--- src/rtl/updown_timer_counter.sv ---
// Up/down timer/event counter with wrap, hold and auto-reload terminal modes.
// Keeps a reload register, a registered terminal-count pulse and a hold-mode done flag.
//
// state | meaning
// RUN   | counting allowed, done=0
// DONE  | parked at terminal in hold mode, done=1 until load_en
module updown_timer_counter #(
  parameter int WIDTH = 9
) (
  input  logic             clk,
  input  logic             rst_n,
  input  logic             en,
  input  logic             load_en,
  input  logic [WIDTH-1:0] data,
  input  logic             dir,
  input  logic [1:0]       mode,
  output logic [WIDTH-1:0] count,
  output logic             tc,
  output logic             done
);

  localparam logic RUN  = 1'b0;
  localparam logic DONE = 1'b1;

  localparam logic [1:0] MODE_WRAP   = 2'b00;
  localparam logic [1:0] MODE_RELOAD = 2'b10;

  localparam logic [WIDTH-1:0] ONE = {{(WIDTH-1){1'b0}}, 1'b1};

  logic [WIDTH-1:0] count_q, count_d;
  logic [WIDTH-1:0] reload_q, reload_d;
  logic             tc_q, tc_d;
  logic             state_q, state_d;

  logic [WIDTH-1:0] term;
  logic [WIDTH-1:0] stepped;
  logic             at_term;
  logic             step;

  assign term    = dir ? {WIDTH{1'b1}} : {WIDTH{1'b0}};
  assign at_term = (count_q == term);
  assign stepped = dir ? (count_q + ONE) : (count_q - ONE);
  assign step    = en & ~load_en & (state_q == RUN);

  always_comb begin
    count_d  = count_q;
    reload_d = reload_q;
    tc_d     = 1'b0;
    state_d  = state_q;
    if (load_en) begin
      count_d  = data;
      reload_d = data;
      state_d  = RUN;
    end else if (step) begin
      if (!at_term) begin
        count_d = stepped;
        tc_d    = (stepped == term);
      end else begin
        case (mode)
          MODE_WRAP: begin
            // Leaving the terminal by a modular step can never land back on it.
            count_d = stepped;
          end
          MODE_RELOAD: begin
            count_d = reload_q;
            tc_d    = (reload_q == term);
          end
          default: begin
            state_d = DONE;
          end
        endcase
      end
    end
  end

  always_ff @(posedge clk or negedge rst_n) begin
    if (!rst_n) begin
      count_q  <= '0;
      reload_q <= '0;
      tc_q     <= 1'b0;
      state_q  <= RUN;
    end else begin
      count_q  <= count_d;
      reload_q <= reload_d;
      tc_q     <= tc_d;
      state_q  <= state_d;
    end
  end

  assign count = count_q;
  assign tc    = tc_q;
  assign done  = (state_q == DONE);

endmodule
--- config.mk ---
export PLATFORM = ihp-sg13g2
export DESIGN_NAME = updown_timer_counter
export DESIGN_NICKNAME = d
export VERILOG_FILES = /design/src/rtl/updown_timer_counter.sv
export SDC_FILE = /design/constraint.sdc
export NUM_CORES = 1
export LEC_CHECK = 0
export BUFFER_PORTS_ARGS = -buffer_cell sg13g2_buf_2
export CORE_MARGIN = 24
export CORE_UTILIZATION = 47
export CTS_BUF_LIST = sg13g2_buf_8
export DETAILED_ROUTE_END_ITERATION = 16
export PLACE_DENSITY_LB_ADDON = 0.08
export SLEW_MARGIN = 30
export SYNTH_ARGS = -nofsm -noshare
export SYNTH_HDL_FRONTEND = slang
export SYNTH_SLANG_ARGS = --single-unit
--- constraint.sdc ---
create_clock -name clk -period 1.8 [get_ports clk]
set_clock_uncertainty 0.1 [all_clocks]
set_input_delay 0.36 -clock clk [delete_from_list [all_inputs] [get_ports clk]]
set_output_delay 0.36 -clock clk [all_outputs]
set_load 0.05 [all_outputs]
--- ihp-sg13g2_excerpts/config.mk ---
# Some lines of ihp-sg13g2/config.mk
# The design's config.mk overrides what is set with ?=.
export DONT_USE_CELLS += \
sg13g2_lgcp_1 \
sg13g2_sighold \
sg13g2_slgcp_1 \
sg13g2_dfrbp_2
export IO_PLACER_V ?= Metal2
export IO_PLACER_H ?= Metal3
export MIN_ROUTING_LAYER    ?= Metal2
export MAX_ROUTING_LAYER    ?= Metal5
--- ihp-sg13g2_excerpts/tech.lef ---
# Some lines of ihp-sg13g2/lef/sg13g2_tech.lef
LAYER Metal2
  TYPE ROUTING ;
  DIRECTION VERTICAL ;
  PITCH 0.48 ;
  WIDTH 0.20 ;
END Metal2
LAYER Metal3
  TYPE ROUTING ;
  DIRECTION HORIZONTAL ;
  PITCH 0.42 ;
  WIDTH 0.20 ;
END Metal3
LAYER Metal4
  TYPE ROUTING ;
  DIRECTION VERTICAL ;
  PITCH 0.48 ;
  WIDTH 0.20 ;
END Metal4
LAYER Metal5
  TYPE ROUTING ;
  DIRECTION HORIZONTAL ;
  PITCH 0.42 ;
  WIDTH 0.20 ;
END Metal5
# Some lines of ihp-sg13g2/lef/sg13g2_stdcell.lef
SITE CoreSite
  CLASS CORE ;
  SIZE 0.48 BY 3.78 ;
END CoreSite
--- ihp-sg13g2_excerpts/setRC.tcl ---
# Some lines of ihp-sg13g2/setRC.tcl
# Resistance in kohm and capacitance in pF, per um of wire. Final timing uses extracted values instead.
set_layer_rc -layer Metal2 -resistance 2.53519E-03 -capacitance 1.69121E-04
set_layer_rc -layer Metal3 -resistance 1.54329E-03 -capacitance 1.82832E-04
set_layer_rc -layer Metal4 -resistance 6.31424E-04 -capacitance 1.66454E-04
set_layer_rc -layer Metal5 -resistance 6.84051E-04 -capacitance 8.57431E-05
set_wire_rc -signal -resistance 2.07259E-03 -capacitance 1.73072E-04
set_wire_rc -clock -resistance 2.48603E-03 -capacitance 1.44812E-04
--- ihp-sg13g2_excerpts/cells.lib ---
/* An excerpt, not the whole library; the values are those that the flow read. It holds, for a
   selection of cell families, the type with the most total area after synthesis (run 1). Some cells
   of the worst setup path after layout (run 1) are included. Some of that path's arcs have their
   delay table, with only the index points near the path's slews and loads. Where several tables fit
   an arc's edges, the slowest sets its delay; tables that set no delay on this path are left out.
   Other cells, attributes and tables are omitted. */
/* ihp-sg13g2/lib/sg13g2_stdcell_typ_1p20V_25C.lib */
library (sg13g2_stdcell_typ_1p20V_25C) {
  delay_model : table_lookup;
  capacitive_load_unit (1,pf);
  leakage_power_unit : "1pW";
  time_unit : "1ns";
  voltage_unit : "1V";
  input_threshold_pct_fall : 50;
  input_threshold_pct_rise : 50;
  nom_temperature : 25;
  nom_voltage : 1.2;
  output_threshold_pct_fall : 50;
  output_threshold_pct_rise : 50;
  slew_lower_threshold_pct_fall : 20;
  slew_lower_threshold_pct_rise : 20;
  slew_upper_threshold_pct_fall : 80;
  slew_upper_threshold_pct_rise : 80;
  operating_conditions (sg13g2_stdcell_typ_1p20V_25C) {
    process : 1;
    temperature : 25;
    voltage : 1.2;
  }
  lu_table_template (TIMING_DELAY_7x7ds1) {
    variable_1 : input_net_transition;
    variable_2 : total_output_net_capacitance;
  }
  cell (sg13g2_a22oi_1) {
    area : 10.8486;
    pin (Y) {
      direction : "output";
      function : "!((A1*A2)+(B1*B2))";
      timing () {
        related_pin : "B2";
        timing_sense : negative_unate;
        timing_type : combinational;
        when : "(A1 * !A2)";
        cell_fall (TIMING_DELAY_7x7ds1) {
          index_1 ("0.174, 0.3294");
          index_2 ("0.001, 0.0234");
          values ( \
            "0.0741788, 0.206527", \
            "0.0935818, 0.263053" \
          );
        }
      }
    }
    pin (A1) {
      direction : "input";
      capacitance : 0.00310361;
    }
    pin (A2) {
      direction : "input";
      capacitance : 0.00309569;
    }
    pin (B1) {
      direction : "input";
      capacitance : 0.00303787;
    }
    pin (B2) {
      direction : "input";
      capacitance : 0.00301539;
    }
  }
  cell (sg13g2_buf_1) {
    area : 7.2576;
    pin (X) {
      direction : "output";
      function : "A";
      timing () {
        related_pin : "A";
        timing_sense : positive_unate;
        timing_type : combinational;
        cell_fall (TIMING_DELAY_7x7ds1) {
          index_1 ("0.0186, 0.0966");
          index_2 ("0.001, 0.0234");
          values ( \
            "0.0526983, 0.107891", \
            "0.0854813, 0.142136" \
          );
        }
      }
    }
    pin (A) {
      direction : "input";
      capacitance : 0.00226339;
    }
  }
  cell (sg13g2_dfrbpq_1) {
    area : 48.9888;
    cell_leakage_power : 510.516;
    pin (Q) {
      direction : "output";
      function : "IQ";
    }
    pin (CLK) {
      direction : "input";
      capacitance : 0.00276968;
    }
    pin (D) {
      direction : "input";
      capacitance : 0.00141962;
    }
    pin (RESET_B) {
      direction : "input";
      capacitance : 0.00508666;
    }
    ff (IQ,IQN) {
      clear : "RESET_B'";
      clocked_on : "CLK";
      next_state : "D";
    }
  }
  cell (sg13g2_nor2_1) {
    area : 7.2576;
    cell_leakage_power : 82.9235;
    pin (Y) {
      direction : "output";
      function : "!(A+B)";
    }
    pin (A) {
      direction : "input";
      capacitance : 0.00304068;
    }
    pin (B) {
      direction : "input";
      capacitance : 0.00291906;
    }
  }
  cell (sg13g2_nor4_1) {
    area : 10.8864;
    pin (Y) {
      direction : "output";
      function : "!(A+B+C+D)";
      timing () {
        related_pin : "A";
        timing_sense : negative_unate;
        timing_type : combinational;
        cell_rise (TIMING_DELAY_7x7ds1) {
          index_1 ("0.0186, 0.0966");
          index_2 ("0.001, 0.0234");
          values ( \
            "0.11587, 0.382602", \
            "0.141161, 0.408673" \
          );
        }
      }
    }
    pin (A) {
      direction : "input";
      capacitance : 0.00298675;
    }
    pin (B) {
      direction : "input";
      capacitance : 0.003003;
    }
    pin (C) {
      direction : "input";
      capacitance : 0.00297233;
    }
    pin (D) {
      direction : "input";
      capacitance : 0.00283259;
    }
  }
  cell (sg13g2_o21ai_1) {
    area : 9.072;
    cell_leakage_power : 126.64;
    pin (Y) {
      direction : "output";
      function : "!((A1+A2)*B1)";
      timing () {
        related_pin : "B1";
        timing_sense : negative_unate;
        timing_type : combinational;
        when : "(!A1 * A2)";
        cell_fall (TIMING_DELAY_7x7ds1) {
          index_1 ("0.0186, 0.0966");
          index_2 ("0.001, 0.0234, 0.039");
          values ( \
            "0.0305325, 0.125421, 0.189685", \
            "0.0513187, 0.164905, 0.230136" \
          );
        }
      }
    }
    pin (A1) {
      direction : "input";
      capacitance : 0.00337155;
    }
    pin (A2) {
      direction : "input";
      capacitance : 0.0033406;
    }
    pin (B1) {
      direction : "input";
      capacitance : 0.00320963;
    }
  }
}
# [The excerpt's cells in the synthesized netlist (run 1)]
[synth_cells_by_type] cell_type="dfrbpq_1" count=20 total_area_um2=979.8
[synth_cells_by_type] cell_type="o21ai_1" count=22 total_area_um2=199.6
[synth_cells_by_type] cell_type="nor2_1" count=16 total_area_um2=116.1
[synth_cells_by_type] cell_type="a22oi_1" count=9 total_area_um2=97.6
[synth_cells_by_type] cell_type="nor4_1" count=8 total_area_um2=87.1
[synth_cells_by_type] cell_type="buf_1" count=3 total_area_um2=21.8
[synth_cells_by_type] cell_type="other types (23)" count=101 total_area_um2=1101.3
[synth_cells_by_type] cell_type="total" count=179 total_area_um2=2603.3

# [Worst setup path after layout (run 1), arc by arc]
# With extracted wires. A load is pins plus wire; the timer also models wire resistance, so a delay can differ from the table's value at that load.
[layout_path_start] path_type="input to register" port_arrival_ns=0.3600
[layout_path_arcs] cell_type="buf_2" arc="A -> X" edges="fall -> fall" input_wire_delay_ns=0.0001 input_transition_ns=0.0001 fanout=7 output_load_pF=0.0280 arc_delay_ns=0.0884
[layout_path_arcs] cell_type="buf_1" arc="A -> X" edges="fall -> fall" input_wire_delay_ns=0.0002 input_transition_ns=0.0541 fanout=4 output_load_pF=0.0144 arc_delay_ns=0.1010
[layout_path_arcs] cell_type="nor4_1" arc="A -> Y" edges="fall -> rise" input_wire_delay_ns=0.0002 input_transition_ns=0.0536 fanout=3 output_load_pF=0.0142 arc_delay_ns=0.2845
[layout_path_arcs] cell_type="a22oi_1" arc="B2 -> Y" edges="rise -> fall" input_wire_delay_ns=0.0001 input_transition_ns=0.2975 fanout=1 output_load_pF=0.0064 arc_delay_ns=0.1290
[layout_path_arcs] cell_type="xor2_1" arc="B -> X" edges="fall -> fall" input_wire_delay_ns=0.0001 input_transition_ns=0.1122 fanout=3 output_load_pF=0.0146 arc_delay_ns=0.1543
[layout_path_arcs] cell_type="o21ai_1" arc="B1 -> Y" edges="fall -> rise" input_wire_delay_ns=0.0001 input_transition_ns=0.1116 fanout=1 output_load_pF=0.0041 arc_delay_ns=0.0666
[layout_path_arcs] cell_type="o21ai_1" arc="B1 -> Y" edges="rise -> fall" input_wire_delay_ns=0.0000 input_transition_ns=0.0839 fanout=1 output_load_pF=0.0059 arc_delay_ns=0.0720
[layout_path_arcs] cell_type="a221oi_1" arc="A2 -> Y" edges="fall -> rise" input_wire_delay_ns=0.0000 input_transition_ns=0.0590 fanout=1 output_load_pF=0.0038 arc_delay_ns=0.1589
[layout_capture] arrival_time_ns=1.4156 required_ns=1.6922 slack_ns=0.2766

==> flow_summary.json, run 1 <==
{
  "placeableCoreArea_um2": 5340,
  "worstPathCellList": "buf_2 -> buf_1 -> nor4_1 -> a22oi_1 -> xor2_1 -> o21ai_1 -> o21ai_1 -> a221oi_1",
  "end_kind": "flip-flop",
  "outcome": "complete, no violations",
  "layout.cells.non_filler": 217,
  "antenna_cells_inserted": 0,
  "max-slew-margin-rel_pct": 88.1,
  "gpl.final_weighted_congestion": 0.475,
  "hold_violations": 0,
  "crit-reg2reg-launch": "count[2]$_DFFE_PN0P_",
  "setup.worst_path.start": "dir",
  "static_leakage_nw": 159,
  "worstHoldPathType": "flip-flop to flip-flop",
  "final-max-slew-violation-count": 0,
  "synth_seq_cells": 20,
  "dpl-instance-area_um2": 2820,
  "buffer_ports.inserted": 26,
  "arrival_ns": 1.42,
  "synth.yosys.warnings": 1,
  "path_class": "input pin to flip-flop",
  "floorplan.die_area_um2": 15000,
  "die_x_um": 122,
  "number_of_buffers_added_by_the_clock_tree_synthesis_step": 5,
  "via_per_inst": 6.90,
  "max-vdd-ir-drop_mv": 4.11,
  "wire_length_of_the_first_global_routing_pass_mm": 9.73,
  "remaining_drc_errors": 0,
  "cp_max_fo": 7,
  "drtIter0Drc": 113,
  "period_share_pct": 84.6,
  "fmax_mhz": 656,
  "grt_pass1_vias": 1545,
  "crit_path_max_incr_delay_ns": 0.28,
  "global_route_usage_sum_pct": 5.65,
  "floorplan.tapcells": 0,
  "timing.hold.worst.start": "done$_DFFE_PN0P_",
  "layout.cells.most_common_list": "sg13g2_buf_2, sg13g2_o21ai_1, sg13g2_dfrbpq_1",
  "synthTopCellsByArea": "sg13g2_dfrbpq_1, sg13g2_o21ai_1, sg13g2_nor2_1",
  "grt_max_degree": 9,
  "layout.cells.most_common": "sg13g2_buf_2",
  "die_h_um": 122,
  "wire_per_inst_um": 27.8,
  "setup_tns_ns": 0,
  "area.growth.synth_to_final_pct": 12.9,
  "timing.max_cap.violations": 0,
  "antenna_found_initial": 0,
  "clk_latency_ns": 0.14,
  "worst_hold_slack_ns": 0.203,
  "clock-sinks": 20,
  "drt-total-wl_mm": 6.02,
  "post_synth_instance_area_um2": 2600,
  "cts_resized": 0,
  "clk_pin_slew_worst_paths_ns": 0.03,
  "synth-seq-area-share_pct": 37.6,
  "metal3WireLength_mm": 2.71,
  "rsz0062_at_grt": "no",
  "cts_root_buf": "sg13g2_buf_8",
  "pin_count": 27,
  "post-route-min-period_ns": 1.52,
  "num_vias": 1498,
  "finish.net_count": 235,
  "netlist.area_leader.share_pct": 37.6,
  "syn_avg_cell_area_um2": 14.5,
  "dr_wl_metal4_um": 354,
  "dpl.cell_count": 212,
  "synth_top_cell_by_area": "sg13g2_dfrbpq_1",
  "drt_pass1_iterations": 4,
  "pins_over_their_fanout_limit": 0,
  "final_core_utilization_pct": 55.0,
  "yosysUniqueCellTypes": 29,
  "final_antenna_net_count": 0,
  "timing.final.setup_violations": 0,
  "post_route_cells_drive_above_1_share_pct": 16.1,
  "syn-instance-count": 179,
  "clockBufferDepth": 2,
  "route.layer.metal2.wl_mm": 2.96,
  "power.density_nw_per_um2": 417,
  "cts_hold_buffers": 0,
  "launching_element_type_of_the_critical_path": "input pin",
  "post-cts-setup-buffer-count": 0,
  "floorplan.rows": 19,
  "overflow": 0,
  "initial_core_utilization_pct": 48.7,
  "htree_num_levels": 2,
  "final_area_um2": 2940,
  "required_ns": 1.69,
  "net_count_after_synthesis": 195,
  "worst_slew_pin_slew_ns": 0.297,
  "crit_path_frequent_cell": "sg13g2_o21ai_1",
  "cp_slowest_cell": "sg13g2_nor4_1",
  "dp_hpwl_mm": 5.01,
  "clock_tree_from_tritoncts": "built"
}
## final timing paths
check,slack (ns),cells past startpoint,endpoint
min,0.20,2,done$_DFFE_PN0P_
max,0.28,8,count[7]$_DFFE_PN0P_
max in group asynchronous,0.97,2,count[4]$_DFFE_PN0P_
min reg2reg,0.20,2,done$_DFFE_PN0P_
min in group asynchronous,0.34,1,reload_q[3]$_DFFE_PN0P_
max reg2reg,0.33,7,count[7]$_DFFE_PN0P_
## per-layer routing
metal | global-route usage (%) | part of all wire [%] | vias to the layer above
Metal1 | - | - | 746
Metal3 | 9.04 | 45 | 66
Metal5 | 0 | 0 | -
Metal4 | 0.242 | 5.9 | 0
Metal2 | 13.9 | 49 | 686
## registers in the layout, indices dropped and copies added (netlist names)
register and flops:
reload_q 9, count 9, tc 1, done 1
## critical path: cells and delay by family
family,cells,cell delay [ns]
compound gates,4,0.43
xor+xnor,1,0.15
simple gates,1,0.28
buf+inv,2,0.19
## synth_stat cells
cell             number
sg13g2_and4_1         6
sg13g2_nand3_1       12
sg13g2_dfrbpq_1      20
sg13g2_nand2_1       14
sg13g2_buf_2          3
sg13g2_or4_1          1
sg13g2_a22oi_1        9
sg13g2_and3_1         2
sg13g2_and2_1         8
sg13g2_buf_4          2
sg13g2_xnor2_1        3
sg13g2_nor2b_1        2
sg13g2_nor2_2         2
sg13g2_mux2_1         5
sg13g2_o21ai_1       22
sg13g2_nand2b_1       2
sg13g2_buf_1          3
sg13g2_buf_8          3
sg13g2_a221oi_1       4
sg13g2_inv_1          8
sg13g2_or2_1          2
sg13g2_nor3_2         2
sg13g2_nand3b_1       1
sg13g2_nor3_1         3
sg13g2_xor2_1         5
sg13g2_a21oi_1        7
sg13g2_nand4_1        4
sg13g2_nor4_1         8
sg13g2_nor2_1        16
## cells by family (layout without fill, tap and decap cells)
kind of cell | Yosys count | count (layout) | synth area share (%)
simple gates | 85 | 85 | 30.9
compound gates | 42 | 42 | 16.1
flops | 20 | 20 | 37.6
buf+inv | 19 | 57 | 7.39
xor+xnor | 8 | 8 | 4.46
mux | 5 | 5 | 3.48
## through the flow
stage          power, mW  setup slack, ns
6_report            1.23            0.277
2_1_floorplan      0.844            0.316
5_1_grt             1.28            0.167
3_5_place_dp       0.912            0.178
3_3_place_gp       0.909            0.207
4_1_cts             1.23            0.321
## power breakdown
group	internal, mW	switching, mW
Sequential	0.642	0.0357
Combinational	0.0811	0.151
Clock	0.204	0.112
Total	0.927	0.298
## area by class of cell
| cell class | count | area [um2] |
|---|---|---|
| flip-flops and latches | 20 | 980 |
| clock buffers | 5 | 118 |
| fillers | 330 | 2400 |
| multi-input cells | 140 | 1430 |
| repair buffers | 44 | 367 |
| inverters | 8 | 43.5 |
Note: power is estimated with default switching activity, not from simulation.
==> run 2, diff against run 1 <==
--- a/config.mk
+++ b/config.mk
@@ -5,6 +5,7 @@
 export SDC_FILE = /design/constraint.sdc
 export NUM_CORES = 1
 export LEC_CHECK = 0
+export ABC_AREA = 1
 export BUFFER_PORTS_ARGS = -buffer_cell sg13g2_buf_2
 export CORE_MARGIN = 24
 export CORE_UTILIZATION = 47
==> constraint.sdc (replaced) <==
create_clock -name clk -period 1.4 [get_ports clk]
set_clock_uncertainty 0.1 [all_clocks]
set_input_delay 0.28 -clock clk [delete_from_list [all_inputs] [get_ports clk]]
set_output_delay 0.28 -clock clk [all_outputs]
set_load 0.05 [all_outputs]
==> run 2 against run 1 <==
Compared with the run above:
- the run now ends with negative setup slack unresolved
- total power grew 76%
- flip-flop and latch count is the same
- clock power grew 32%
- worst hold slack gained 0.013 ns
- die area shrank 0.13%
- register-to-register slack lost 0.44 ns
- utilization grew 15 points
- first-iteration DRC count shrank 14%
- sequential share of layout area shrank 6.6 points
- sequential power grew 33%
- non-clock buffer count grew 51
==> flow_summary.json, run 2 <==
{
  "floorplan.die_area_um2": 15000,
  "max-slew-margin-rel_pct": 90.6,
  "synth_top_cell_by_area": "sg13g2_dfrbpq_1",
  "global_route_usage_sum_pct": 5.81,
  "multi_input_area_um2": 1470,
  "period_share_pct": 110,
  "pin_count": 27,
  "post_synth_instance_area_um2": 2600,
  "post_route_cells_drive_above_1_share_pct": 30.4,
  "gpl.final_weighted_congestion": 0.474,
  "topRoutingLayerUsed": "Metal4",
  "power.density_nw_per_um2": 578,
  "dr_wl_metal4_um": 274,
  "arrival_ns": 1.45,
  "overflow": 0,
  "syn_avg_cell_area_um2": 12.9,
  "wire_length_of_the_first_global_routing_pass_mm": 9.50,
  "reg2reg_depth": 12,
  "pins_over_their_fanout_limit": 0,
  "final.setup.worst_slack_ns": -0.137,
  "via_per_inst": 5.47,
  "drt_pass1_iterations": 4,
  "cp_max_fo": 5,
  "cts_root_buf": "sg13g2_buf_8",
  "die_x_um": 122,
  "synth.area.mux_share_pct": 0,
  "setup.reg_to_reg.worst_slack_ns": -0.11,
  "route.layer.metal2.wl_mm": 3.64,
  "remaining_drc_errors": 0,
  "area.growth.synth_to_final_pct": 43.3,
  "final_area_um2": 3720,
  "initial_core_utilization_pct": 48.9,
  "synth_simple_gate_area_share_pct": 27.2,
  "dp_hpwl_mm": 4.76,
  "required_ns": 1.31,
  "die_h_um": 122,
  "num_vias": 1635,
  "layout.cells.most_common": "sg13g2_buf_1",
  "end_kind": "flip-flop",
  "xor_xnor_share_of_the_synthesized_area_pct": 7.26,
  "syn-instance-count": 202,
  "worstHoldPathType": "input pin to flip-flop",
  "htree_num_levels": 2,
  "placeableCoreArea_um2": 5310,
  "finish.net_count": 314,
  "clk_pin_slew_worst_paths_ns": 0.03,
  "post-route-min-period_ns": 1.54,
  "post_synthesis_compound_gate_area_fraction_pct": 17.2,
  "clock_tree_from_tritoncts": "built",
  "max-vdd-ir-drop_mv": 4.00,
  "grt_pass1_vias": 1666,
  "yosys.cell_count.top_type": "sg13g2_nand2_1",
  "net_count_after_synthesis": 218,
  "netlist.area_leader.share_pct": 37.7,
  "outcome": "finished, violations left",
  "timing.max_cap.violations": 0,
  "floorplan.tapcells": 0,
  "largest_family_of_logic_cells_by_synthesized_area": "simple AND/OR/NAND/NOR gates",
  "post-layout-total-power_mw": 2.15,
  "launching_element_type_of_the_critical_path": "input pin",
  "synthTopCellsByArea": "sg13g2_dfrbpq_1, sg13g2_nand2_1, sg13g2_o21ai_1",
  "worst_slew_pin_slew_ns": 0.235,
  "crit_end": "tc$_DFF_PN0_",
  "floorplan.rows": 19,
  "hold_violations": 0,
  "main_synth_ff_type": "sg13g2_dfrbpq_1",
  "setup.worst_path.start": "dir",
  "fmax_mhz": 651,
  "reg2reg_to": "tc$_DFF_PN0_",
  "antenna_cells_inserted": 0,
  "static_leakage_nw": 125,
  "metal3WireLength_mm": 2.30,
  "buffer_ports.inserted": 26,
  "clk_latency_ns": 0.14,
  "synth_seq_cells": 20,
  "fillerInstances": 272,
  "antenna_found_initial": 0,
  "synth-seq-area-share_pct": 37.7,
  "yosysUniqueCellTypes": 25,
  "wire_per_inst_um": 20.8,
  "grt_max_degree": 9,
  "layout.cells.most_common_list": "sg13g2_buf_1, sg13g2_nand2_1, sg13g2_buf_2",
  "crit-reg2reg-launch": "count[3]$_DFFE_PN0P_",
  "final_antenna_net_count": 0,
  "path_class": "input pin to flip-flop",
  "rsz0062_at_grt": "yes",
  "drtIter0Drc": 97,
  "timing.final.setup_violations": 10,
  "yosys-top-cells-count": "sg13g2_nand2_1, sg13g2_inv_1, sg13g2_o21ai_1, sg13g2_dfrbpq_1, sg13g2_a21oi_1",
  "dpl-instance-area_um2": 3220,
  "final-max-slew-violation-count": 0,
  "number_of_buffers_added_by_the_clock_tree_synthesis_step": 5,
  "synth.yosys.warnings": 1,
  "cts_hold_buffers": 0,
  "clock-sinks": 20,
  "clockBufferDepth": 2,
  "failing_checks": "negative setup slack",
  "regArea_um2": 994,
  "drt-total-wl_mm": 6.21
}
==> run 2: changes by cell type in the layout (fill, tap and decap cells not counted), sizes merged, moves of 5 or more <==
cell	change
and2	-7
inv	+25
mux2	-5
nor4	-6
a21oi	+9
and4	-6
buf	+51
nor2	-7
nand2	+30
==> run 2: worst max-delay path, cell delays in order <==
cell	delay, ns
sg13g2_buf_16	0.06
sg13g2_xor2_1	0.12
sg13g2_buf_1	0.10
sg13g2_inv_1	0.03
sg13g2_nand3_1	0.10
sg13g2_o21ai_1	0.18
sg13g2_xnor2_1	0.15
sg13g2_inv_1	0.09
sg13g2_nor2_2	0.08
sg13g2_nand2_2	0.05
sg13g2_nand2_2	0.03
sg13g2_nand3_1	0.08
sg13g2_a21oi_1	0.09
==> run 2: cell families after synthesis <==
group	count (synthesis)
compound gates	47
xor+xnor	13
buf+inv	36
flops	20
simple gates	86
==> run 2: power by group <==
group	internal (mW)	switching (mW)	total, mW
registers	0.871	0.0322	0.903
logic	0.338	0.496	0.833
clock network	0.269	0.148	0.418
total	1.48	0.676	2.15
==> run 2: worst min-delay path by stage <==
stage | start | end | slack [ns] | cells after the start
6_report | en | tc$_DFF_PN0_ | 0.22 | 3
5_1_grt | en | tc$_DFF_PN0_ | 0.22 | 3
4_1_cts | en | tc$_DFF_PN0_ | 0.21 | 3
3_5_place_dp | reload_q[0]$_DFFE_PN0P_ | reload_q[0]$_DFFE_PN0P_ | 0.23 | 2
3_3_place_gp | reload_q[4]$_DFFE_PN0P_ | reload_q[4]$_DFFE_PN0P_ | 0.22 | 2
2_1_floorplan | reload_q[7]$_DFFE_PN0P_ | reload_q[7]$_DFFE_PN0P_ | 0.19 | 2
==> run 2: layer usage <==
| metal | track usage (%) | vias to the layer above |
|---|---|---|
| Metal1 | - | 874 |
| Metal2 | 16.7 | 712 |
| Metal3 | 7.68 | 49 |
| Metal4 | 0 | 0 |
| Metal5 | 0 | - |
==> run 2: timing repair <==
action,in CTS,in global routing
setup buffers,12,5
endpoints found under the setup margin,10,11
pin swaps,20,27
resized for setup,20,27
==> run 2: layout make-up <==
class,instances,share of cell area (%)
inverters,30,4.82
multi-input cells,146,39.5
flip-flops and latches,20,26.7
clock buffers,5,3.17
repair buffers,95,25.3
clock inverters,3,0.439
==> run 2: stage by stage <==
| stage | hold slack [ns] | util (%) | cells | worst slack, ns | TNS [ns] |
|---|---|---|---|---|---|
| 5_1_grt | 0.220 | 70.1 | 299 | -0.266 | -1.91 |
| 3_5_place_dp | 0.226 | 60.6 | 277 | -0.372 | -3.03 |
| 2_1_floorplan | 0.194 | - | 202 | -0.113 | -0.691 |
| 4_1_cts | 0.210 | 67.1 | 297 | -0.102 | -0.888 |
| 6_report | 0.216 | 70.1 | 299 | -0.137 | -0.879 |
| 3_3_place_gp | 0.223 | 60.6 | 277 | -0.336 | -2.25 |
